[config.mk]
export PLATFORM = ihp-sg13g2
export DESIGN_NAME = ram_bus_arbiter
export DESIGN_NICKNAME = d
export VERILOG_FILES = /design/src/rtl/nic8_ram_pkg.sv /design/src/rtl/ram_arb_pick.sv /design/src/rtl/ram_bus_arbiter.sv
export SDC_FILE = /design/constraint.sdc
export NUM_CORES = 1
export LEC_CHECK = 0
export ABC_CLOCK_PERIOD_IN_PS = 3000
export BUFFER_PORTS_ARGS = -buffer_cell sg13g2_buf_4
export CORE_ASPECT_RATIO = 1.1
export CORE_MARGIN = 25
export CORE_UTILIZATION = 40
export CTS_CLUSTER_SIZE = 6
export DETAILED_ROUTE_END_ITERATION = 10
export GPL_TIMING_DRIVEN = 0
export PLACE_DENSITY = 0.76
export SYNTH_ARGS = -nofsm -noshare
export SYNTH_HDL_FRONTEND = slang
export SYNTH_SLANG_ARGS = --single-unit
[constraint.sdc]
create_clock -name CLK1 -period 3 [get_ports CLK1]
set_clock_uncertainty 0.05 [all_clocks]
set_input_delay 0.3 -clock CLK1 [delete_from_list [all_inputs] [get_ports CLK1]]
set_output_delay 0.3 -clock CLK1 [all_outputs]
set_load 0.02 [all_outputs]
[src/rtl/nic8_ram_pkg.sv]
// Shared types and constants for the 2 KB static RAM bus arbiter.
package nic8_ram_pkg;

  localparam int RAM_AW    = 11;
  localparam int RAM_DW    = 8;
  localparam int NUM_PORTS = 2;
  localparam int PORT_IW   = $clog2(NUM_PORTS);

  // Index of a requester port (0 = CPU, 1 = DMA/display).
  typedef logic [PORT_IW-1:0] port_idx_t;

  // Access sequencer states; every access walks SETUP -> STROBE -> HOLD.
  typedef enum logic [1:0] {
    IDLE   = 2'd0,
    SETUP  = 2'd1,
    STROBE = 2'd2,
    HOLD   = 2'd3
  } arb_state_t;

  // Convert a one-hot port vector to its index (zero when no bit is set).
  function automatic port_idx_t onehot_to_idx(input logic [NUM_PORTS-1:0] oh);
    port_idx_t idx;
    idx = '0;
    for (int i = 0; i < NUM_PORTS; i++) begin
      if (oh[i]) idx = port_idx_t'(i);
    end
    return idx;
  endfunction

endpackage

[src/rtl/ram_arb_pick.sv]
// Combinational winner picker for the RAM bus arbiter.
// RAM_ARB_ROUND_ROBIN_EN defined: on a tie the port that did not win last
// time is chosen. Undefined: port 0 always wins ties.
module ram_arb_pick
  import nic8_ram_pkg::*;
(
  input  logic [NUM_PORTS-1:0] req,
`ifdef RAM_ARB_ROUND_ROBIN_EN
  input  port_idx_t            last_winner,
`endif
  output logic [NUM_PORTS-1:0] winner
);

  // Pick exactly one requesting port, or none when nobody asks.
  always_comb begin
    // NOTE: assigning a default before any branch keeps this purely
    // combinational; a path that leaves winner unassigned would infer a latch.
    winner = '0;
`ifdef RAM_ARB_ROUND_ROBIN_EN
    if (req[0] && req[1]) begin
      winner = (last_winner == 1'b0) ? 2'b10 : 2'b01;
    end else if (req[0]) begin
      winner = 2'b01;
    end else if (req[1]) begin
      winner = 2'b10;
    end
`else
    if (req[0]) begin
      winner = 2'b01;
    end else if (req[1]) begin
      winner = 2'b10;
    end
`endif
  end

endmodule

[src/rtl/ram_bus_arbiter.sv]
// Two-port arbiter for a single 2 KB static RAM. Each access is sequenced
// as registered SETUP / STROBE / HOLD so address and data never move while
// the level-sensitive write strobe is low. All RAM controls come straight
// from flops. Optional macro: RAM_ARB_ROUND_ROBIN_EN (alternate on ties).
module ram_bus_arbiter
  import nic8_ram_pkg::*;
#(
  parameter int WAIT_CYCLES = 1
) (
  input  logic                 CLK1,
  input  logic                 CLRB1,
  input  logic [NUM_PORTS-1:0] req,
  input  logic [NUM_PORTS-1:0] we,
  input  logic [RAM_AW-1:0]    addr0,
  input  logic [RAM_AW-1:0]    addr1,
  input  logic [RAM_DW-1:0]    wdata0,
  input  logic [RAM_DW-1:0]    wdata1,
  output logic [NUM_PORTS-1:0] gnt,
  output logic [NUM_PORTS-1:0] done,
  output logic [RAM_DW-1:0]    rdata,
  output logic [RAM_AW-1:0]    ram_a,
  output logic                 ram_eb,
  output logic                 ram_gb,
  output logic                 ram_wb,
  output logic [RAM_DW-1:0]    ram_dq_out,
  output logic                 ram_dq_oe,
  input  logic [RAM_DW-1:0]    ram_dq_in
);

  if (WAIT_CYCLES < 1 || WAIT_CYCLES > 15) begin : g_bad_wait_cycles
    $error("ram_bus_arbiter: WAIT_CYCLES must be in 1..15");
  end

  // Counter reload: STROBE lasts until the counter reaches zero.
  localparam logic [3:0] CNT_RELOAD = 4'(WAIT_CYCLES - 1);

  arb_state_t             state_q, state_d;
  logic [3:0]             cnt_q, cnt_d;
  logic [NUM_PORTS-1:0]   gnt_q, gnt_d;
  logic [NUM_PORTS-1:0]   done_q, done_d;
  logic [RAM_DW-1:0]      rdata_q, rdata_d;
  logic [RAM_AW-1:0]      ram_a_q, ram_a_d;
  logic [RAM_DW-1:0]      dq_out_q, dq_out_d;
  logic                   dq_oe_q, dq_oe_d;
  logic                   eb_q, eb_d;
  logic                   gb_q, gb_d;
  logic                   wb_q, wb_d;
  logic                   we_q, we_d;
  port_idx_t              win_q, win_d;

  logic [NUM_PORTS-1:0]   pick_oh;
  port_idx_t              pick_idx;

`ifdef RAM_ARB_ROUND_ROBIN_EN
  port_idx_t              last_q, last_d;
`endif

  ram_arb_pick u_pick (
    .req         (req),
`ifdef RAM_ARB_ROUND_ROBIN_EN
    .last_winner (last_q),
`endif
    .winner      (pick_oh)
  );

  assign pick_idx = onehot_to_idx(pick_oh);

  // Next-state and next-output decode for the access sequencer.
  always_comb begin
    state_d  = state_q;
    cnt_d    = cnt_q;
    gnt_d    = gnt_q;
    done_d   = '0;
    rdata_d  = rdata_q;
    ram_a_d  = ram_a_q;
    dq_out_d = dq_out_q;
    dq_oe_d  = dq_oe_q;
    eb_d     = eb_q;
    gb_d     = gb_q;
    wb_d     = wb_q;
    we_d     = we_q;
    win_d    = win_q;
`ifdef RAM_ARB_ROUND_ROBIN_EN
    last_d   = last_q;
`endif

    case (state_q)
      IDLE: begin
        eb_d    = 1'b1;
        gb_d    = 1'b1;
        wb_d    = 1'b1;
        dq_oe_d = 1'b0;
        gnt_d   = '0;
        if (|req) begin
          // Capture the winner's command; later input changes are ignored.
          win_d    = pick_idx;
          gnt_d    = pick_oh;
          we_d     = we[pick_idx];
          ram_a_d  = (pick_idx == 1'b1) ? addr1 : addr0;
          dq_out_d = (pick_idx == 1'b1) ? wdata1 : wdata0;
          dq_oe_d  = we[pick_idx];
          eb_d     = 1'b0;
          state_d  = SETUP;
`ifdef RAM_ARB_ROUND_ROBIN_EN
          last_d   = pick_idx;
`endif
        end
      end

      SETUP: begin
        cnt_d   = CNT_RELOAD;
        state_d = STROBE;
        if (we_q) begin
          wb_d = 1'b0;
        end else begin
          gb_d = 1'b0;
        end
      end

      STROBE: begin
        if (cnt_q == 4'd0) begin
          state_d       = HOLD;
          wb_d          = 1'b1;
          gb_d          = 1'b1;
          done_d[win_q] = 1'b1;
          if (!we_q) begin
            rdata_d = ram_dq_in;
          end
        end else begin
          cnt_d = cnt_q - 4'd1;
        end
      end

      HOLD: begin
        // Address and data stay put for hold time; release the bus on exit.
        state_d = IDLE;
        gnt_d   = '0;
        eb_d    = 1'b1;
        dq_oe_d = 1'b0;
      end

      default: begin
        state_d = IDLE;
      end
    endcase
  end

  // Sequencer and RAM-control registers; strobes rise at once on reset.
  always_ff @(posedge CLK1 or negedge CLRB1) begin
    if (!CLRB1) begin
      // NOTE: sequential state uses non-blocking assignments so every flop
      // samples pre-edge values regardless of statement order.
      state_q  <= IDLE;
      cnt_q    <= '0;
      gnt_q    <= '0;
      done_q   <= '0;
      rdata_q  <= '0;
      ram_a_q  <= '0;
      dq_out_q <= '0;
      dq_oe_q  <= 1'b0;
      eb_q     <= 1'b1;
      gb_q     <= 1'b1;
      wb_q     <= 1'b1;
      we_q     <= 1'b0;
      win_q    <= '0;
    end else begin
      state_q  <= state_d;
      cnt_q    <= cnt_d;
      gnt_q    <= gnt_d;
      done_q   <= done_d;
      rdata_q  <= rdata_d;
      ram_a_q  <= ram_a_d;
      dq_out_q <= dq_out_d;
      dq_oe_q  <= dq_oe_d;
      eb_q     <= eb_d;
      gb_q     <= gb_d;
      wb_q     <= wb_d;
      we_q     <= we_d;
      win_q    <= win_d;
    end
  end

`ifdef RAM_ARB_ROUND_ROBIN_EN
  // Last-winner flop; reset to 1 so port 0 wins the first tie.
  always_ff @(posedge CLK1 or negedge CLRB1) begin
    if (!CLRB1) begin
      last_q <= 1'b1;
    end else begin
      last_q <= last_d;
    end
  end
`endif

  assign gnt        = gnt_q;
  assign done       = done_q;
  assign rdata      = rdata_q;
  assign ram_a      = ram_a_q;
  assign ram_eb     = eb_q;
  assign ram_gb     = gb_q;
  assign ram_wb     = wb_q;
  assign ram_dq_out = dq_out_q;
  assign ram_dq_oe  = dq_oe_q;

endmodule

==> results of run 1 <==
## worst reg2reg max path, stage by stage, from the launching register on
cell and delay, ns:
sg13g2_dfrbpq_1 0.17, sg13g2_buf_4 0.07, sg13g2_buf_1 0.15, sg13g2_nor2_2 0.13, sg13g2_and2_1 0.11, sg13g2_buf_2 0.08
sg13g2_buf_1 0.17, sg13g2_buf_2 0.14, sg13g2_buf_1 0.18, sg13g2_nor2_1 0.07, sg13g2_o21ai_1 0.10
## cell type report
cell class              instances  area share, %
plain buffers                  10          1.735
clock buffers                   9          2.602
clock inverters                 5         0.5421
inverters                       7         0.7589
multi-input cells             130          25.08
flip-flops and latches         43          41.96
repair buffers                103          27.32
## cells by family after synthesis
| kind of cell | count (synthesis) |
|---|---|
| AO/OA/AOI/OAI | 53 |
| XOR/XNOR | 1 |
| buffers and inverters | 17 |
| flip-flops | 43 |
| multiplexers | 13 |
| AND/OR/NAND/NOR | 63 |
## sequential cells by signal (all words and copies together) (netlist names)
signal and count:
ram_dq_out 8, cnt_q 4, we_q 1, ram_wb 1, rdata 8, ram_dq_oe 1
ram_a 11, done 2, gnt 2, state_q 2, ram_eb 1, ram_gb 1
win_q 1
## power by group through the flow
stage               registers [mW]  clock network (mW)  logic, mW
global route                  1.20               0.275      0.900
floorplan                     1.28                   0      0.320
finish                        1.18               0.240      0.814
detailed placement            1.19                   0      0.831
global placement              1.19                   0      0.793
CTS                           1.18               0.250      0.835
## layout by cell type (no fill, tap or decap), drive strengths merged
master	n
nor3	1
a21o	2
xor2	1
nor2b	3
nand2b	3
and2	4
mux2	13
inv	12
nand3	2
nor4	1
nand2	21
o21ai	45
buf	122
a21oi	4
nor2	25
or2	3
dfrbpq	43
a22oi	2
## routing by layer
metal / vias up / wire length (um) / track usage [%]
Metal2: 718 / 4694 / 15.13
Metal5: - / 0 / 0
Metal1: 907 / - / -
Metal4: 0 / 26 / 0
Metal3: 10 / 3830 / 9.660
## final timing paths
check | cells after the start | start | endpoint
max in group asynchronous | 3 | CLRB1 | ram_a[5]
min in group asynchronous | 2 | CLRB1 | ram_dq_out[5]
worst min register to register | 1 | win_q | done[0]
worst min-delay path | 2 | ram_dq_in[2] | rdata[2]
worst max-delay path | 10 | state_q[0] | ram_dq_out[6]
worst max register to register | 10 | state_q[0] | ram_dq_out[6]
==> flow_summary.json, run 1 <==
{
  "die_w_um": 139.1,
  "post-cts-setup-buffer-count": 0,
  "post_synth_and_or_nand_nor_area_fraction_pct": 14.81,
  "least_setup_slack_across_all_paths_after_layout_ns": 1.445,
  "clkTransAtPathRegs_ns": 0.04,
  "worstHoldPathType": "in2reg",
  "synth-xor-area-share_pct": 0.4158,
  "ir_drop_mv": 5.680,
  "synth_seq_cells": 43,
  "insertedDiodeCount": 0,
  "cp.arrival_ns": 1.60,
  "powerDensity_nw_per_um2": 445.0,
  "synth_largest_type_area_fraction_pct": 60.34,
  "num_tap_cells": 0,
  "power_frac_seq_pct": 52.8,
  "synth_compound_gate_area_share_pct": 14.08,
  "final_cell_area_um2": 5020,
  "final_hold_fails": 0,
  "holdWs_ns": 0.2144,
  "power.share.combinational_pct": 36.4,
  "global_route.overflow_total": 0,
  "gr-usage-all-layers_pct": 6.037,
  "cts_max_level": 3,
  "worstMarginPinSlew_ns": 0.2285,
  "crit_path_start_kind": "register",
  "postCtsHoldBufs": 0,
  "worstSkewPairLatency_ns": 0.22,
  "number_of_nets_in_the_layout": 356,
  "power.switching_mw": 0.6170,
  "wirelength_mm": 8.551,
  "wl_per_cell_um": 27.85,
  "total_power_mw": 2.234,
  "postSynthAreaPerCell_um2": 18.37,
  "first_global_vias": 1869,
  "cts_made_buffers": 9,
  "clock_power_share_pct": 10.7,
  "design.die.area_um2": 20580,
  "finalMaxSlewViolations": 0,
  "post_route_cells_drive_above_1_share_pct": 34.53,
  "place.detailed.instances": 293,
  "antenna_violating_nets_post_route": 0,
  "placeableCoreArea_um2": 8346,
  "cts.sink_count": 43,
  "layoutNonFillerInstCount": 307,
  "initial_core_util_pct": 41.83,
  "detailedRoute.firstIterationViolations": 109,
  "final_period_minus_worst_setup_slack_ns": 1.555,
  "root_buffer": "sg13g2_buf_4",
  "timing.reg2reg.setup_slack_ns": 1.44,
  "report.final.setup_viol": 0,
  "cts_tree": "built",
  "total_leakage_power_nw": 243.0,
  "synth.lib_cells_used.distinct": 24,
  "clockBufferDepth": 2,
  "antenna_found_initial": 0,
  "grt_max_degree": 9,
  "post_cts_resize_count": 0,
  "multi_input_combinational_cell_area_um2": 1259,
  "seq_area_um2": 2107,
  "final_util_pct": 60.15,
  "synth.cell_area_um2": 3491,
  "yosysTopAreaCell": "sg13g2_dfrbpq_1",
  "synth.cells.most_frequent": "sg13g2_o21ai_1, sg13g2_dfrbpq_1, sg13g2_nor2_1, sg13g2_nand2_1, sg13g2_mux2_1",
  "drt_drc_violations_left": 0,
  "dr_vias_cell": 5.326,
  "pins_over_their_fanout_limit": 0,
  "dp.final_hpwl_mm": 7.191,
  "critical_path.n_buffers_inverters": 6,
  "fillCellCount": 464,
  "globalplace.congestion": 0.5379,
  "via_count": 1635,
  "postSynth.topFlopCell": "sg13g2_dfrbpq_1",
  "postSynthCellCount": 190,
  "timing.critical_path.to_type": "register",
  "synth-seq-area-share_pct": 60.34,
  "critical_path.max_fanout": 8,
  "io_buffers": 86,
  "power_switching_share_pct": 27.62,
  "sum_of_negative_setup_slack_ns": 0,
  "post_route_clock_period_utilization_pct": 51.85,
  "detailedRoute.firstPassIterationCount": 6,
  "grt_pass1_wl_mm": 13.27,
  "layout-area-overhead-vs-synth_pct": 43.81,
  "post-synth-top-count-cell": "sg13g2_o21ai_1",
  "rows": 25,
  "fp.dieH_um": 148.0,
  "muxShareOfSynthArea_pct": 6.757,
  "critical_path.cell_chain": "buf_4 -> buf_1 -> nor2_2 -> and2_1 -> buf_2 -> buf_1 -> buf_2 -> buf_1 -> nor2_1 -> o21ai_1",
  "yosysWarnings": 1,
  "synth_comb_area_leader": "simple AND/OR/NAND/NOR gates",
  "placement.setup.worst_slack_ns": 1.425,
  "worst_path_dominant_cell_family": "buffers and inverters",
  "timing.critical_path.slowest_cell_delay_ns": 0.18,
  "crit_top_cell": "sg13g2_buf_1",
  "placed_inst_area_um2": 4863,
  "maxCapViolations": 0,
  "io_pins": 87,
  "maxSlewHeadroom_pct": 90.89,
  "synth_fp_nets": 242,
  "yosys-top-cells-area": "sg13g2_dfrbpq_1, sg13g2_o21ai_1, sg13g2_mux2_1, sg13g2_nor2_1, sg13g2_nand2_1",
  "rsz0062_at_grt": "false",
  "max_freq_mhz": 642.9,
  "worst-endpoint-required_ns": 3.05,
  "power_report.internal_total_mw": 1.617,
  "run_status": "finished clean",
  "crit_type": "reg2reg",
  "slowest_stage": "sg13g2_buf_1"
}
No activity file was read; power rests on OpenSTA's default activity.
==> run 2, diff against run 1 <==
--- a/config.mk
+++ b/config.mk
@@ -5,7 +5,8 @@
 export SDC_FILE = /design/constraint.sdc
 export NUM_CORES = 1
 export LEC_CHECK = 0
-export ABC_CLOCK_PERIOD_IN_PS = 3000
+export ABC_AREA = 1
+export ABC_CLOCK_PERIOD_IN_PS = 1370
 export BUFFER_PORTS_ARGS = -buffer_cell sg13g2_buf_4
 export CORE_ASPECT_RATIO = 1.1
 export CORE_MARGIN = 25
@@ -13,7 +14,7 @@
 export CTS_CLUSTER_SIZE = 6
 export DETAILED_ROUTE_END_ITERATION = 10
 export GPL_TIMING_DRIVEN = 0
-export PLACE_DENSITY = 0.76
+export PLACE_DENSITY = 0.79
 export SYNTH_ARGS = -nofsm -noshare
 export SYNTH_HDL_FRONTEND = slang
 export SYNTH_SLANG_ARGS = --single-unit
==> constraint.sdc (replaced) <==
create_clock -name CLK1 -period 1.37 [get_ports CLK1]
set_clock_uncertainty 0.05 [all_clocks]
set_input_delay 0.137 -clock CLK1 [delete_from_list [all_inputs] [get_ports CLK1]]
set_output_delay 0.137 -clock CLK1 [all_outputs]
set_load 0.02 [all_outputs]
==> flow_summary.json, run 2 <==
{
  "ir_drop_mv": 6.052,
  "critical_path.max_fanout": 8,
  "synth.cell_area_um2": 3558,
  "crit_top_cell": "sg13g2_o21ai_1",
  "multi_input_combinational_cell_area_um2": 1150,
  "postSynthAreaPerCell_um2": 16.17,
  "yosys-top-cells-area": "sg13g2_dfrbpq_1, sg13g2_o21ai_1, sg13g2_nand2_1, sg13g2_nor2_1, sg13g2_inv_1",
  "crit_path_start_kind": "register",
  "cp.arrival_ns": 1.29,
  "cts.sink_count": 43,
  "wl_per_cell_um": 25.71,
  "io_buffers": 86,
  "postSynthCellCount": 220,
  "wirelength_mm": 8.637,
  "timing.critical_path.to_type": "register",
  "clkTransAtPathRegs_ns": 0.05,
  "total_power_mw": 4.894,
  "cts_tree": "built",
  "worstMarginPinSlew_ns": 0.2404,
  "layoutNonFillerInstCount": 336,
  "yosysWarnings": 1,
  "final_hold_fails": 0,
  "crit_type": "reg2reg",
  "placement.setup.worst_slack_ns": 0.1532,
  "gr-usage-all-layers_pct": 5.843,
  "postCtsHoldBufs": 0,
  "synth-seq-area-share_pct": 59.20,
  "dr_vias_cell": 5.238,
  "io_pins": 87,
  "final_period_minus_worst_setup_slack_ns": 1.236,
  "antenna_found_initial": 0,
  "grt_pass1_wl_mm": 12.79,
  "timing.critical_path.slowest_cell_delay_ns": 0.25,
  "first_global_vias": 1843,
  "fp.dieH_um": 148.9,
  "rows": 25,
  "placed_inst_area_um2": 4922,
  "synth.lib_cells_used.distinct": 17,
  "global_route.overflow_total": 0,
  "synth.cells.most_frequent": "sg13g2_o21ai_1, sg13g2_dfrbpq_1, sg13g2_nand2_1, sg13g2_inv_1, sg13g2_nor2_1",
  "synth_fp_nets": 272,
  "post-cts-setup-buffer-count": 0,
  "synth_largest_type_area_fraction_pct": 59.20,
  "maxSlewHeadroom_pct": 90.41,
  "detailedRoute.firstIterationViolations": 98,
  "final_cell_mix": "sg13g2_buf_4, sg13g2_o21ai_1, sg13g2_dfrbpq_1, sg13g2_nand2_1, sg13g2_inv_1",
  "num_tap_cells": 0,
  "sum_of_negative_setup_slack_ns": 0,
  "cts_max_level": 3,
  "worstSkewPairLatency_ns": 0.23,
  "mostFrequentLayoutCell": "sg13g2_buf_4",
  "globalplace.congestion": 0.5458,
  "report.final.setup_viol": 0,
  "antenna_violating_nets_post_route": 0,
  "rsz0062_at_grt": "false",
  "postSynth.topFlopCell": "sg13g2_dfrbpq_1",
  "seq_area_um2": 2107,
  "cts_made_buffers": 9,
  "place.detailed.instances": 322,
  "layout-area-overhead-vs-synth_pct": 42.78,
  "fillCellCount": 473,
  "final_util_pct": 60.22,
  "pins_over_their_fanout_limit": 0,
  "finalMaxSlewViolations": 0,
  "synth_seq_cells": 43,
  "root_buffer": "sg13g2_buf_4",
  "run_status": "finished clean",
  "total_leakage_power_nw": 243.8,
  "grt_max_degree": 9,
  "design.die.area_um2": 20840,
  "die_w_um": 139.9,
  "worst-endpoint-required_ns": 1.42,
  "post_route_clock_period_utilization_pct": 90.25,
  "final_cell_area_um2": 5080,
  "max_freq_mhz": 808.8,
  "largest_reg_flops": 11,
  "dp.final_hpwl_mm": 7.187,
  "powerDensity_nw_per_um2": 963.3,
  "maxCapViolations": 0,
  "insertedDiodeCount": 0,
  "via_count": 1760,
  "least_setup_slack_across_all_paths_after_layout_ns": 0.1335,
  "metal2Wirelength_mm": 4.665,
  "post_route_cells_drive_above_1_share_pct": 32.74,
  "holdWs_ns": 0.02527,
  "detailed_routed_wire_length_on_metal3_mm": 3.869,
  "yosysTopAreaCell": "sg13g2_dfrbpq_1",
  "placeableCoreArea_um2": 8437,
  "worstHoldPathType": "in2reg",
  "slowest_stage": "sg13g2_dfrbpq_1",
  "post-synth-top-count-cell": "sg13g2_o21ai_1",
  "post_cts_resize_count": 0,
  "clockBufferDepth": 2,
  "metal4RoutedLength_um": 102,
  "critical_path.cell_chain": "nor2_2 -> o21ai_1 -> buf_2 -> inv_2 -> buf_4 -> buf_1 -> o21ai_1 -> o21ai_1",
  "detailedRoute.firstPassIterationCount": 4,
  "number_of_nets_in_the_layout": 385,
  "drt_drc_violations_left": 0,
  "initial_core_util_pct": 42.17
}
## run 2: area by class of cell
type | instances | share of cell area (%)
Multi-Input combinational cell | 139 | 22.64
Clock inverter | 5 | 0.5357
Timing Repair Buffer | 102 | 26.86
Sequential cell | 43 | 41.46
Buffer | 11 | 2.857
Inverter | 27 | 3.071
Clock buffer | 9 | 2.571
## run 2: final timing paths
check / start / end / slack (ns) / cells past startpoint
min reg2reg: win_q / done[0] / 0.21 / 1
min: ram_dq_in[7] / rdata[7] / 0.03 / 3
max in group asynchronous: CLRB1 / rdata[1] / 0.72 / 3
max: state_q[0] / ram_a[3] / 0.13 / 8
min in group asynchronous: CLRB1 / we_q / 0.19 / 2
max reg2reg: state_q[0] / ram_a[3] / 0.13 / 8
## run 2: logic make-up (layout without fill, tap and decap cells)
kind of cell / count (synthesis) / in the layout / share of synthesized area, %
AOI/OAI and AO/OA: 57 / 57 / 14.53
buffers and inverters: 38 / 154 / 8.465
DFF: 43 / 43 / 59.20
and+or+nand+nor: 82 / 82 / 17.80
## run 2: metal layers
metal   up-vias  GRT usage [%]  part of all wire, %
Metal1      963              -                    -
Metal2      779          14.59                   54
Metal3       18          9.402                   45
Metal4        0              0                  1.2
Metal5        -              0                    0
## run 2: where the power goes
group          switching, mW  total [mW]  internal, mW
Clock                  0.284       0.536         0.252
Sequential             0.191        2.63          2.44
Combinational          0.902        1.73         0.827
## run 2: critical path: cells and delay by family, from the launching register on
family          cells  cell delay [ns]
buf+inv             4             0.43
flops               1             0.25
compound gates      3             0.25
simple gates        1             0.14
==> run 3, diff against run 2 <==
--- a/config.mk
+++ b/config.mk
@@ -14,7 +14,7 @@
 export CTS_CLUSTER_SIZE = 6
 export DETAILED_ROUTE_END_ITERATION = 10
 export GPL_TIMING_DRIVEN = 0
-export PLACE_DENSITY = 0.79
+export PLACE_DENSITY = 0.71
 export SYNTH_ARGS = -nofsm -noshare
 export SYNTH_HDL_FRONTEND = slang
 export SYNTH_SLANG_ARGS = --single-unit
==> flow_summary.json, run 3 (synthesized netlist as in run 2, its figures left out) <==
{
  "run_status": "finished clean",
  "dp.final_hpwl_mm": 7.102,
  "mostFrequentLayoutCell": "sg13g2_buf_4",
  "detailed_routed_wire_length_on_metal3_mm": 3.968,
  "via_count": 1723,
  "global_route.overflow_total": 0,
  "cts_max_level": 3,
  "timing.reg2reg.worst_path_depth": 8,
  "final_cell_mix": "sg13g2_buf_4, sg13g2_o21ai_1, sg13g2_dfrbpq_1, sg13g2_nand2_1, sg13g2_inv_1",
  "cp.arrival_ns": 1.29,
  "rsz0062_at_grt": "false",
  "globalplace.congestion": 0.5279,
  "insertedDiodeCount": 0,
  "grt_pass1_wl_mm": 13.39,
  "antenna_violating_nets_post_route": 0,
  "metal2Wirelength_mm": 4.619,
  "rows": 25,
  "timing.hold.worst_path_depth": 3,
  "timing.critical_path.to_type": "register",
  "cts_tree": "built",
  "first_global_vias": 1896,
  "ir_drop_mv": 3.786,
  "post_route_clock_period_utilization_pct": 90.44,
  "worstHoldPathType": "in2reg",
  "initial_core_util_pct": 42.17,
  "design.die.area_um2": 20840,
  "dr_vias_cell": 5.113,
  "num_tap_cells": 0,
  "drt_drc_violations_left": 0,
  "io_buffers": 86,
  "metal4RoutedLength_um": 107,
  "crit_path_start_kind": "register",
  "root_buffer": "sg13g2_buf_4",
  "detailedRoute.firstIterationViolations": 92,
  "cts.sink_count": 43,
  "maxSlewHeadroom_pct": 89.89,
  "crit_top_cell": "sg13g2_o21ai_1",
  "timing.critical_path.slowest_cell_delay_ns": 0.25,
  "antenna_found_initial": 0,
  "largest_reg_flops": 11,
  "detailedRoute.firstPassIterationCount": 4,
  "fp.dieH_um": 148.9,
  "critical_path.max_fanout": 8,
  "total_leakage_power_nw": 247.1,
  "layout-area-overhead-vs-synth_pct": 42.99,
  "powerDensity_nw_per_um2": 962.6,
  "pins_over_their_fanout_limit": 0,
  "clkTransAtPathRegs_ns": 0.05,
  "cts_made_buffers": 9,
  "fillCellCount": 455,
  "holdWs_ns": 0.02697,
  "grt_max_degree": 9,
  "die_w_um": 139.9,
  "number_of_nets_in_the_layout": 386,
  "clockBufferDepth": 2,
  "max_freq_mhz": 807.1,
  "slowest_stage": "sg13g2_dfrbpq_1",
  "final_period_minus_worst_setup_slack_ns": 1.239,
  "post_route_cells_drive_above_1_share_pct": 32.64,
  "critical_path.cell_chain": "nor2_2 -> o21ai_1 -> buf_2 -> inv_2 -> buf_4 -> buf_1 -> o21ai_1 -> o21ai_1",
  "maxCapViolations": 0,
  "post_cts_resize_count": 0,
  "worstMarginPinSlew_ns": 0.2535,
  "crit_type": "reg2reg",
  "final_hold_fails": 0,
  "io_pins": 87,
  "report.final.setup_viol": 0,
  "finalMaxSlewViolations": 0,
  "postCtsHoldBufs": 0,
  "post-cts-setup-buffer-count": 0,
  "placeableCoreArea_um2": 8437,
  "worstSkewPairLatency_ns": 0.23,
  "sum_of_negative_setup_slack_ns": 0,
  "wl_per_cell_um": 25.90,
  "wirelength_mm": 8.729,
  "worst-endpoint-required_ns": 1.42,
  "gr-usage-all-layers_pct": 6.033
}
## run 3: critical path: cells and delay by family (launching register included)
family          cells  cell delay (ns)
flops               1             0.25
compound gates      3             0.24
buf+inv             4             0.42
simple gates        1             0.15
## run 3: layout make-up
type	count	area (um2)	area share [%]
Timing Repair Buffer	103	1372	26.96
Buffer	11	145.2	2.853
Multi-Input combinational cell	139	1150	22.61
Inverter	27	156.0	3.067
Sequential cell	43	2107	41.41
Clock inverter	5	27.22	0.5349
Clock buffer	9	130.6	2.568
## run 3: layer usage
layer | GRT usage [%] | up-vias | share of wire (%)
Metal2 | 14.71 | 734 | 53
Metal3 | 9.978 | 17 | 45
Metal5 | 0 | - | 0.40
Metal1 | - | 970 | -
Metal4 | 0 | 2 | 1.2
## run 3: final timing paths
check                            to  startpoint  slack [ns]
setup reg to reg           ram_a[1]  state_q[0]        0.13
max in group asynchronous   done[0]       CLRB1        0.76
min in group asynchronous  ram_a[9]       CLRB1        0.16
hold / removal               gnt[0]      req[0]        0.03
hold reg to reg             done[0]       win_q        0.21
setup / recovery           ram_a[1]  state_q[0]        0.13
## run 3: stage by stage
stage	cell area (um2)	cells	power (mW)	util, %	setup slack [ns]
6_report	5088	337	4.897	60.30	0.1309
5_1_grt	5088	337	5.196	60.30	0.02421
4_1_cts	5088	337	4.958	60.30	0.1289
3_5_place_dp	4930	323	4.413	58.43	0.1265
3_3_place_gp	4806	306	4.347	56.97	0.3285
2_1_floorplan	3558	220	3.506	-	0.4498
## run 3: power by group
part           switching, mW  internal [mW]
sequential             0.186           2.44
combinational          0.902          0.827
clock                  0.291          0.253
total                   1.38           3.52
